File: config.mk
export PLATFORM = asap7
export DESIGN_NAME = pwm_fsm
export DESIGN_NICKNAME = d
export VERILOG_FILES = /design/src/rtl/pwm_pkg.sv /design/src/rtl/pwm_phase_counter.sv /design/src/rtl/pwm_fsm.sv
export SDC_FILE = /design/constraint.sdc
export NUM_CORES = 1
export LEC_CHECK = 0
export BUFFER_PORTS_ARGS = -buffer_cell BUFx2_ASAP7_75t_R
export CAP_MARGIN = 10
export CORE_AREA = 1 1 11.8 12
export CORNER = WC
export DETAILED_ROUTE_END_ITERATION = 10
export DIE_AREA = 0 0 12.8 13
export GPL_TIMING_DRIVEN = 0
export MAX_ROUTING_LAYER = M5
export SYNTH_ARGS = -nofsm -noshare
export SYNTH_HDL_FRONTEND = slang
export SYNTH_HIERARCHICAL = 1
export SYNTH_MINIMUM_KEEP_SIZE = 0
export SYNTH_SLANG_ARGS = --single-unit
File: constraint.sdc
# times in ps, capacitances in fF
create_clock -name clk1ms -period 1020 [get_ports clk1ms]
set_input_delay 204 -clock clk1ms [delete_from_list [all_inputs] [get_ports clk1ms]]
set_output_delay 204 -clock clk1ms [all_outputs]
set_load 0.5 [all_outputs]
File: src/rtl/pwm_pkg.sv
// Shared definitions for the fixed-duty PWM generator: state encodings,
// phase-counter width and a parameter legality helper.
package pwm_pkg;

  localparam int CNT_W = 26;

  typedef enum logic [1:0] {
    IDLE = 2'b00,
    ON   = 2'b01,
    OFF  = 2'b10,
    BAD  = 2'b11
  } state_t;

  // A phase length must be at least one tick and must fit the counter.
  function automatic bit ticksLegal(input int unsigned ticks);
    return (ticks != 0) && (ticks < (32'd1 << CNT_W));
  endfunction

endpackage

File: src/rtl/pwm_phase_counter.sv
// Phase timer: clears or increments each tick and flags the last tick of
// the phase whose length is presented on i_limit.
module pwm_phase_counter
  import pwm_pkg::*;
(
  input  logic             i_clk,
  input  logic             i_rst_n,
  input  logic             i_clear,
  input  logic             i_inc,
  input  logic [CNT_W-1:0] i_limit,
  output logic [CNT_W-1:0] o_count,
  output logic             o_terminal
);

  logic [CNT_W-1:0] r_count;
  logic [CNT_W-1:0] w_last;

  always_ff @(posedge i_clk or negedge i_rst_n) begin
    if (!i_rst_n) begin
      r_count <= '0;
    end else if (i_clear) begin
      r_count <= '0;
    end else if (i_inc) begin
      r_count <= r_count + CNT_W'(1);
    end
  end

  // Limits are at least one, so limit-1 never underflows.
  assign w_last     = i_limit - CNT_W'(1);
  assign o_terminal = (r_count == w_last);
  assign o_count    = r_count;

endmodule

File: src/rtl/pwm_fsm.sv
// Fixed-duty PWM generator: IDLE -> ON/OFF alternation timed by a phase
// counter, with the PWM output registered alongside the state.
module pwm_fsm
  import pwm_pkg::*;
#(
  parameter int unsigned ON_TICKS  = 3,
  parameter int unsigned OFF_TICKS = 7
) (
  input  logic             clk1ms,
  input  logic             reset,
  output logic             PWM,
  output logic [1:0]       nextState,
  output logic [1:0]       state,
  output logic [CNT_W-1:0] counter
);

  if (!ticksLegal(ON_TICKS)) begin : g_bad_on_ticks
    $error("pwm_fsm: ON_TICKS must be in 1 .. 2^26-1");
  end
  if (!ticksLegal(OFF_TICKS)) begin : g_bad_off_ticks
    $error("pwm_fsm: OFF_TICKS must be in 1 .. 2^26-1");
  end

  localparam logic [CNT_W-1:0] ON_LIM  = CNT_W'(ON_TICKS);
  localparam logic [CNT_W-1:0] OFF_LIM = CNT_W'(OFF_TICKS);

  state_t           r_state;
  state_t           w_next;
  logic             r_pwm;
  logic             w_clear;
  logic             w_inc;
  logic             w_terminal;
  logic [CNT_W-1:0] w_limit;
  logic [CNT_W-1:0] w_count;

  assign w_limit = (r_state == ON) ? ON_LIM : OFF_LIM;

  always_comb begin
    w_next = IDLE;
    case (r_state)
      IDLE:    w_next = ON;
      ON:      w_next = w_terminal ? OFF : ON;
      OFF:     w_next = w_terminal ? ON : OFF;
      default: w_next = IDLE;
    endcase
  end

  // Outside ON/OFF the counter is held at zero, so every phase starts fresh.
  assign w_clear = ((r_state != ON) && (r_state != OFF)) || w_terminal;
  assign w_inc   = !w_clear;

  pwm_phase_counter u_phase_counter (
    .i_clk      (clk1ms),
    .i_rst_n    (reset),
    .i_clear    (w_clear),
    .i_inc      (w_inc),
    .i_limit    (w_limit),
    .o_count    (w_count),
    .o_terminal (w_terminal)
  );

  always_ff @(posedge clk1ms or negedge reset) begin
    if (!reset) begin
      r_state <= IDLE;
      r_pwm   <= 1'b0;
    end else begin
      r_state <= w_next;
      r_pwm   <= (w_next == ON);
    end
  end

  assign state     = r_state;
  assign nextState = w_next;
  assign PWM       = r_pwm;
  assign counter   = w_count;

endmodule

Word-level counts from Yosys, hierarchy flattened
Index checks and enable logic that the tools add are counted.

storage, ports and cells
  word-level logic and storage cells = 19
  bits in read-only memories = 0
  RAM bits = 0
  bits of input ports = 2
  latch bits = 0
  bits in registers = 29
  output and inout bits = 31
  memories kept = 0

cells by class
  reductions and logical operators = 3
  multiplexer cells = 5
  magnitude comparators = 0
  bitwise operators = 0
  add/subtract/negate cells = 2
  div/mod/pow operators = 0
  shifts and indexed selects = 0
  $mul = 0
  equality and inequality tests = 6

operators with widths
  kind                                                    number
  adder 26 x 1 -> 26 bit (second input constant)          1
  == test 26 bit                                          1
  2-to-1 mux 26 bit                                       1
  one-hot mux 2 bit (3 select lines)                      1
  == test 2 x 1 -> 1 bit (second input constant)          2
  2-to-1 mux 2 bit                                        2
  subtractor 3 x 1 -> 4 bit (second input constant)       1
  2-to-1 mux 3 bit                                        1
  == test 2 bit (second input constant)                   1
  zero test 2 bit                                         1
  inequality test 2 x 1 -> 1 bit (second input constant)  1
  inequality test 2 bit (second input constant)           1
  logical AND 1 bit                                       1
  logical OR 1 bit                                        1

Longest topological paths before layout
Gate-level depths: netlist (run 1).

  depth after elaboration = 7
  depth in mapped cells = 20
  gate-level depth less buffers = 15

By module
The synthesis (run 1) kept the hierarchy.

modules (own cells, without submodules)
  module             instances  cells an instance  area each (µm²)  seq. area each (µm²)
  pwm_phase_counter  1          245                33.097           9.856
  pwm_fsm            1          16                 1.939            0.758

Least setup slack after synthesis (run 1)
Ideal clock, no wire load.

  kind = flip-flop to flip-flop
  start = reg PWM (netlist name)
  end = reg u_phase_counter.r_count[20], in the netlist u_phase_counter/o_count[20]
  cell stages (with the launch flop) = 17
  arrival time = 724.1 ps
  slack = 262.7 ps
  path buffers = 2
  data required time = 986.7 ps
  period minus slack after synthesis = 757.3 ps
  setup time = 33.3 ps
  cell sequence = DFFASRHQNx1 -> INVx4 -> NAND2x2 -> XNOR2x2 -> XNOR2x2 -> AND5x1 -> AND5x1 -> AND4x2 -> AOI21x1 -> INVx1 -> OR4x1 -> BUFx2 -> OR4x1 -> OR3x1 -> NAND2x1 -> OA211x2 -> BUFx2

RTL lines
  item                    RTL line                 RTL
  end signal: assignment  pwm_phase_counter.sv:24  r_count <= r_count + CNT_W'(1);
  end: declaration        pwm_phase_counter.sv:15  logic [CNT_W-1:0] r_count;

Worst setup path in the final report (run 1)
  start = reg r_state[1], in the netlist state[1]
  end = out nextState[0]

between the ends
  longest elaborated chain between the ends = 6
  elaborated cells between the ends (all ways) = 9
  classes of those cells = add/sub: 1; eq/ne: 3; mux: 4; reduce/logical: 1

RTL lines
  item                                    RTL line                      RTL
  start: declaration                      pwm_fsm.sv:27                 state_t r_state;
  start signal: assignment                pwm_fsm.sv:67                 r_state <= w_next;
  == test 2 x 1 -> 1 bit (*)              pwm_fsm.sv:36                 assign w_limit = (r_state == ON) ? ON_LIM : OFF_LIM;
  2-to-1 mux 3 bit (*)                    pwm_fsm.sv:36
  via w_limit[2]                          pwm_fsm.sv:33                 logic [CNT_W-1:0] w_limit;
  subtractor 3 x 1 -> 4 bit (*)           pwm_phase_counter.sv:29       assign w_last = i_limit - CNT_W'(1);
  == test 26 bit (*)                      pwm_phase_counter.sv:30       assign o_terminal = (r_count == w_last);
  via w_terminal                          pwm_fsm.sv:32                 logic w_terminal;
  2-to-1 mux 2 bit (on tied branches)     pwm_fsm.sv:43, pwm_fsm.sv:42
  one-hot mux 2 bit (3 select lines) (*)  pwm_fsm.sv:40                 case (r_state)
  end: declaration                        pwm_fsm.sv:12                 output logic [1:0] nextState,

Mark *: on every way through the listed nets, which the timed path passes. The rest lies on a longest branch.

==> flow_metrics.env, run 1 <==
export IMPL_status="complete, no violations"
export IMPL_rr_endpoint="u_phase_counter/o_count[20]$_DFFE_PN0P_"
export IMPL_seq_area_frac_synth_pct=30.3
export IMPL_crit_type="register to output pin"
export IMPL_grt_overflow_total=0
export IMPL_setup_ws_ps=164
export IMPL_hold_path_depth=2
export IMPL_fmaxAchievable_mhz=1170
export IMPL_crit_end="nextState[0]"
export IMPL_cts_resized=0
export IMPL_ys_ff_latch=28
export IMPL_gp_congestion=0.525
export IMPL_worst_ir_drop_vdd_uv=1040
export IMPL_cts_tree="built"
export IMPL_p_leak_nw=521
export IMPL_postSynthCellCount=261
export IMPL_crit_path_cell_trace="NAND2x2 -> XNOR2x2 -> XNOR2x2 -> AND5x1 -> AND5x1 -> AND4x2 -> INVx1 -> AO21x1 -> BUFx2"
export IMPL_postCtsSetupBuffers=0
export IMPL_worst_setup_path_start_kind="register"
export IMPL_synth_area_per_cell_um2=0.134
export IMPL_clk_latency_ps=79
export IMPL_grt_setup_unrepaired="no"
export IMPL_cts_num_sinks=28
export IMPL_viasPerCell=5.10
export IMPL_layout_nets=408
export IMPL_hold_viol=0
export IMPL_cp_arrival_ps=652
export IMPL_start_util_pct=30.2
export IMPL_cp_max_fo=7
export IMPL_yosysUniqueCellTypes=33
export IMPL_dieArea_um2=166
export IMPL_tns_ps=0
export IMPL_cpPeakStageDelay_ps=125
export IMPL_final_layout_size_suffix_gt1_share_pct=34.2
export IMPL_cpMaxStageDelayCell="DFFASRHQNx1"
export IMPL_dr_pass1_iters=4
export IMPL_worst_path_stages=9
export IMPL_crit_start="state[1]$_DFF_PN0_"
export IMPL_rr_startpoint="PWM$_DFF_PN0_"
export IMPL_relSlewSlack_pct=39.8
export IMPL_grt_pass1_wl_um=1030
export IMPL_nFillCells=591
export IMPL_cts_buffers=3
export IMPL_cap_violations=0
export IMPL_root_buffer="BUFx4"
export IMPL_htreeDepth=1
export IMPL_yosysWarnings=33
export IMPL_yosys_most_used_dff="DFFASRHQNx1"
export IMPL_holdBufCountCts=0
export IMPL_ios=33
export IMPL_drtIter0Drc=85
export IMPL_report_final_slew_viol_count=0
export IMPL_hpwl_um=505
export IMPL_wl_per_cell_um=1.27
export IMPL_crit_buf_inv=2
export IMPL_dieWidth_um=12.8
export IMPL_clk_pin_slew_ps=41
export IMPL_portBuffers=32
export IMPL_core_area_um2=116
export IMPL_critical_path_top_delay_family="simple AND/OR/NAND/NOR gates"
export IMPL_synth_top_area_share_pct=30.3
export IMPL_dp_slack_ps=212
export IMPL_area_delta_synth_final_pct=27.7
export IMPL_die_y_um=13
export IMPL_syn_area_um2=35.0
export IMPL_synthArstFlopShare_pct=100
export IMPL_yosysMostFrequentCell="XNOR2x2"
export IMPL_synth_common_cells="XNOR2x2, OR3x1, INVx1"
export IMPL_critPathRequiredTime_ps=816
export IMPL_p_per_area_mw_per_mm2=3270
export IMPL_fin_crit_sh_pct=83.9
export IMPL_grt_pass1_vias=2325
export IMPL_grtUsageTotal_pct=6.17
export IMPL_clockBufferDepth=2
export IMPL_ff2ff_setup_slack_ps=205
export IMPL_skew_ps=4.44
export IMPL_critPathCaptureType="output pin"
export IMPL_diodes=0
export IMPL_synth_area_leaders="DFFASRHQNx1, XNOR2x2, OR3x1, XOR2x2, AND2x2"
export IMPL_setup_violations=0
export IMPL_min_path_type="register to register"
export IMPL_grt_max_degree=29
export IMPL_worstRegToRegCells=16
export IMPL_fin_crit_ps=856
export IMPL_drc_errors=0
export IMPL_wl_um=617
export IMPL_vias=2467
export IMPL_yosys_area_top_type="DFFASRHQNx1"
export IMPL_tightest_slew_ps=193
export IMPL_ant_nets=0
export IMPL_rows=40
## per-stage QoR
step | util [%] | hold WS [ps] | instances | total power, mW | area (µm²)
after global placement | 38.3 | 121 | 481 | 0.136 | 44.4
after detailed placement | 38.3 | 121 | 481 | 0.136 | 44.4
after floorplan | - | 111 | 369 | 0.118 | 39.8
final | 38.5 | 119 | 484 | 0.146 | 44.7
after global routing | 38.5 | 125 | 484 | 0.154 | 44.7
after CTS | 38.5 | 121 | 484 | 0.148 | 44.7
## cells by family (layout without fill, tap and decap cells)
group | Yosys count | count (layout) | synth area share [%]
and+or+nand+nor | 109 | 109 | 29.1
xor gates and xnor gates | 57 | 57 | 26.1
buffers and inverters | 43 | 78 | 7.41
DFF | 28 | 28 | 30.3
AOI/OAI and AO/OA | 21 | 21 | 6.70
other | 3 | 111 | 0.375
## layout make-up
cell class              count  area, µm²  area share, %
well taps                  80       2.33           5.22
repair buffers             32       2.33           5.22
plain buffers              11       1.14           2.54
tie cells                 111       4.86           10.9
inverters                  32       1.46           3.26
clock buffers               3      0.306          0.684
flip-flops and latches     28       10.6           23.7
multi-input cells         187       21.7           48.5
## cell usage in the layout, fill, tap and decap left out, types with 7 or more instances in the layout
master,instances
TIELOx1,72
BUFx2,40
XNOR2x2,40
TIEHIx1,39
OR3x1,34
INVx1,30
DFFASRHQNx1,28
XOR2x2,17
AND2x2,15
OR4x1,11
AND3x1,11
NAND2x1,10
OAI21x1,9
OR2x2,7
## worst min path at each step
| stage | endpoint | start |
|---|---|---|
| floorplan | u_phase_counter/o_count[8]$_DFFE_PN0P_ | u_phase_counter/o_count[8]$_DFFE_PN0P_ |
| CTS | u_phase_counter/o_count[8]$_DFFE_PN0P_ | u_phase_counter/o_count[8]$_DFFE_PN0P_ |
| finish | u_phase_counter/o_count[8]$_DFFE_PN0P_ | u_phase_counter/o_count[8]$_DFFE_PN0P_ |
| global placement | u_phase_counter/o_count[8]$_DFFE_PN0P_ | u_phase_counter/o_count[8]$_DFFE_PN0P_ |
| global route | u_phase_counter/o_count[8]$_DFFE_PN0P_ | u_phase_counter/o_count[8]$_DFFE_PN0P_ |
| detailed placement | u_phase_counter/o_count[8]$_DFFE_PN0P_ | u_phase_counter/o_count[8]$_DFFE_PN0P_ |
## where the power goes
| part | total, mW | internal [mW] | switching (mW) | leakage, nW |
|---|---|---|---|---|
| clock | 0.0115 | 0.00421 | 0.00724 | 4.95 |
| combinational | 0.0864 | 0.0537 | 0.0323 | 442 |
| sequential | 0.0483 | 0.0376 | 0.0106 | 73.9 |
| total | 0.146 | 0.0956 | 0.0501 | 521 |
## worst min-delay path: cells and delay by family, from the launching register on
family	cells	cell delay, ps
flops	1	106
simple gates	2	42
## flip-flops by register name, indices dropped and copies added, names as in the netlist
name,cells
PWM,1
state,1
u_phase_counter/o_count,26
## layer usage
metal  GRT usage (%)  vias up  routed length [µm]
M7                 -        -                   0
M6                 -        0                   0
M5              1.83        0                  28
M4             0.861       27                  29
M3              9.85       81                 308
M2              10.4     1314                 251
M1                 -     1045                   -
No activity file was read; power rests on OpenSTA's default activity.
==> inputs of run 2 (changes only) <==
--- a/config.mk
+++ b/config.mk
@@ -5,12 +5,13 @@
 export SDC_FILE = /design/constraint.sdc
 export NUM_CORES = 1
 export LEC_CHECK = 0
+export ABC_AREA = 1
 export BUFFER_PORTS_ARGS = -buffer_cell BUFx2_ASAP7_75t_R
 export CAP_MARGIN = 10
-export CORE_AREA = 1 1 11.8 12
+export CORE_AREA = 1 1 13.4 13.6
 export CORNER = WC
 export DETAILED_ROUTE_END_ITERATION = 10
-export DIE_AREA = 0 0 12.8 13
+export DIE_AREA = 0 0 14.4 14.6
 export GPL_TIMING_DRIVEN = 0
 export MAX_ROUTING_LAYER = M5
 export SYNTH_ARGS = -nofsm -noshare
==> constraint.sdc (replaced) <==
# times in ps, capacitances in fF
create_clock -name clk1ms -period 760 [get_ports clk1ms]
set_input_delay 152 -clock clk1ms [delete_from_list [all_inputs] [get_ports clk1ms]]
set_output_delay 152 -clock clk1ms [all_outputs]
set_load 0.5 [all_outputs]
==> run 2 against run 1 <==
Routed wire length increased by 45%. Sequential power shrank 58%. Final cell count up 29%. Total power fell by 63%. Via count increased by 35%. Non-clock buffer count up 9.
==> flow_metrics.env, run 2 <==
export IMPL_vias=3333
export IMPL_top_layer="M5"
export IMPL_ys_ff_latch=28
export IMPL_place_area_um2=55.5
export IMPL_synth_compound_area_share_pct=17.6
export IMPL_synthArstFlopShare_pct=100
export IMPL_yosysUniqueCellTypes=36
export IMPL_place_inst=610
export IMPL_grt_setup_unrepaired="yes"
export IMPL_diodes=0
export IMPL_fin_crit_ps=735
export IMPL_gp_congestion=0.571
export IMPL_cts_tree="built"
export IMPL_mostFrequentLayoutCell="TIELOx1"
export IMPL_relSlewSlack_pct=37.9
export IMPL_hold_viol=0
export IMPL_critPathRequiredTime_ps=608
export IMPL_grt_pass1_vias=3258
export IMPL_cpPeakStageDelay_ps=100
export IMPL_crit_path_cell_trace="BUFx12 -> INVx8 -> NAND2x2 -> INVx2 -> XOR2x2 -> NAND2x1 -> AOI21x1 -> OAI21x1 -> NOR2x1 -> NAND2x1 -> NOR2x1 -> NAND3x1 -> NOR2x2 -> INVx2 -> AOI21x1 -> NOR2x1 -> BUFx3"
export IMPL_wl_um=897
export IMPL_ant_nets=0
export IMPL_syn_area_um2=46.2
export IMPL_critical_path_top_delay_family="simple AND/OR/NAND/NOR gates"
export IMPL_crit_type="register to output pin"
export IMPL_crit_buf_inv=5
export IMPL_nFillCells=785
export IMPL_cp_arrival_ps=583
export IMPL_yosys_area_top_type="DFFASRHQNx1"
export IMPL_hpwl_um=765
export IMPL_start_util_pct=30.1
export IMPL_status="complete, no violations"
export IMPL_tns_ps=0
export IMPL_grtUsageTotal_pct=6.84
export IMPL_synth_common_cells="NOR2x1, INVx1, NAND2x1"
export IMPL_dieArea_um2=210
export IMPL_setup_ws_ps=24.9
export IMPL_rows=46
export IMPL_seq_area_frac_synth_pct=23.0
export IMPL_worst_ir_drop_vdd_uv=727
export IMPL_final_layout_size_suffix_gt1_share_pct=26.6
export IMPL_largest_reg_flops=26
export IMPL_worst_setup_path_start_kind="register"
export IMPL_die_y_um=14.6
export IMPL_viasPerCell=5.35
export IMPL_report_final_slew_viol_count=0
export IMPL_clockBufferDepth=2
export IMPL_synth_adder_area_share_pct=0
export IMPL_cpMaxStageDelayCell="DFFASRHQNx1"
export IMPL_critPathCaptureType="output pin"
export IMPL_drtIter0Drc=30
export IMPL_synth_area_leaders="DFFASRHQNx1, NOR2x1, NAND2x1, OAI21x1, AOI21x1"
export IMPL_fin_util_pct=36.9
export IMPL_yosysMostFrequentCell="NOR2x1"
export IMPL_most_common_layout_cells="TIELOx1, NOR2x1, NAND2x1, INVx1, BUFx2"
export IMPL_dr_pass1_iters=3
export IMPL_tightest_slew_ps=199
export IMPL_wl_m4_um=27
export IMPL_fin_total_pwr_uw=54.5
export IMPL_cp_max_fo=5
export IMPL_crit_path_frequent_cell="NOR2x1"
export IMPL_fmaxAchievable_mhz=1360
export IMPL_fin_area_um2=56.7
export IMPL_synth_top_area_share_pct=23.0
export IMPL_dr_wl_m3_um=491
export IMPL_setup_violations=0
export IMPL_htreeDepth=1
export IMPL_clk_pin_slew_ps=44
export IMPL_portBuffers=32
export IMPL_ios=33
export IMPL_fin_cells=623
export IMPL_synthSimpleGateAreaFrac_pct=41.0
export IMPL_wl_per_cell_um=1.44
export IMPL_synth_xor_area_share_pct=8.71
export IMPL_min_path_type="input port to async pin"
export IMPL_cts_buffers=3
export IMPL_clk_latency_ps=80
export IMPL_drc_errors=0
export IMPL_cap_violations=0
export IMPL_synth_area_per_cell_um2=0.119
export IMPL_yosysWarnings=33
export IMPL_grt_overflow_total=0
export IMPL_p_per_area_mw_per_mm2=960
export IMPL_dieWidth_um=14.4
export IMPL_cts_num_sinks=28
export IMPL_dp_slack_ps=-60.4
export IMPL_wl_m2_um=351
export IMPL_grt_pass1_wl_um=1450
export IMPL_holdBufCountCts=0
export IMPL_p_leak_nw=692
export IMPL_layout_nets=534
export IMPL_grt_max_degree=29
export IMPL_hold_worst_slack_ps=95.9
export IMPL_skew_ps=5.62
export IMPL_area_delta_synth_final_pct=22.8
export IMPL_core_area_um2=154
export IMPL_yosys_most_used_dff="DFFASRHQNx1"
export IMPL_postSynthCellCount=389
export IMPL_synth_comb_area_leader="simple AND/OR/NAND/NOR gates"
export IMPL_root_buffer="BUFx4"
export IMPL_fin_crit_sh_pct=96.7
[run 2: changes by cell type in the layout (fill, tap and decap cells not counted), sizes merged, moves of 23 or more]
cell	change
OR3	-31
AOI21	+23
NAND2	+43
XNOR2	-29
INV	+29
NOR2	+58
[run 2: cells by family after synthesis]
family	count (synthesis)
other	3
flip-flops	28
AO/OA/AOI/OAI	72
buffers and inverters	72
AND/OR/NAND/NOR	189
XOR/XNOR	25
[run 2: area by class of cell]
type	instances	area (µm²)	area share [%]
plain buffers	10	1.28	2.26
clock buffers	4	0.481	0.848
inverters	61	2.99	5.27
multi-input cells	286	31.2	55.0
flip-flops and latches	28	10.6	18.7
well taps	92	2.68	4.73
tie cells	100	4.37	7.71
repair buffers	42	3.11	5.48
[run 2: what timing repair did]
action	4_1_cts	5_1_grt
gates resized for setup	5	5
setup buffers	5	5
endpoints found under the setup margin	6	5
cloned	0	0
pin swaps	3	4
[run 2: routing by layer]
layer	vias to the layer above	global-route usage [%]
M1	1412	-
M2	1796	11.0
M3	96	12.2
M4	29	0.393
M5	0	1.54
M6	0	-
M7	-	-
[run 2: worst reg2reg max path: cells and delay by family (launching register included)]
family	cells	stage delay [ps]
and+or+nand+nor	12	320
buffers and inverters	6	177
DFF	1	100
AOI/OAI and AO/OA	3	73
xor gates and xnor gates	1	35
[run 2: worst paths after layout]
check,startpoint,cells after the start,slack (ps),to
min,reset,1,96,u_phase_counter/o_count[1]$_DFFE_PN0P_
max reg2reg,PWM$_DFF_PN0_,22,28,u_phase_counter/o_count[6]$_DFFE_PN0P_
max in group asynchronous,reset,1,613,u_phase_counter/o_count[25]$_DFFE_PN0P_
min reg2reg,u_phase_counter/o_count[1]$_DFFE_PN0P_,2,106,u_phase_counter/o_count[1]$_DFFE_PN0P_
max,PWM$_DFF_PN0_,17,25,nextState[1]
min in group clk1ms,u_phase_counter/o_count[1]$_DFFE_PN0P_,2,106,u_phase_counter/o_count[1]$_DFFE_PN0P_
[run 2: where the power goes]
part | internal, mW | leakage [nW] | total [mW] | switching (mW)
clock network | 0.00907 | 8.25 | 0.0193 | 0.0102
logic | 0.00525 | 628 | 0.0150 | 0.00912
registers | 0.0200 | 55.5 | 0.0202 | 0.000111
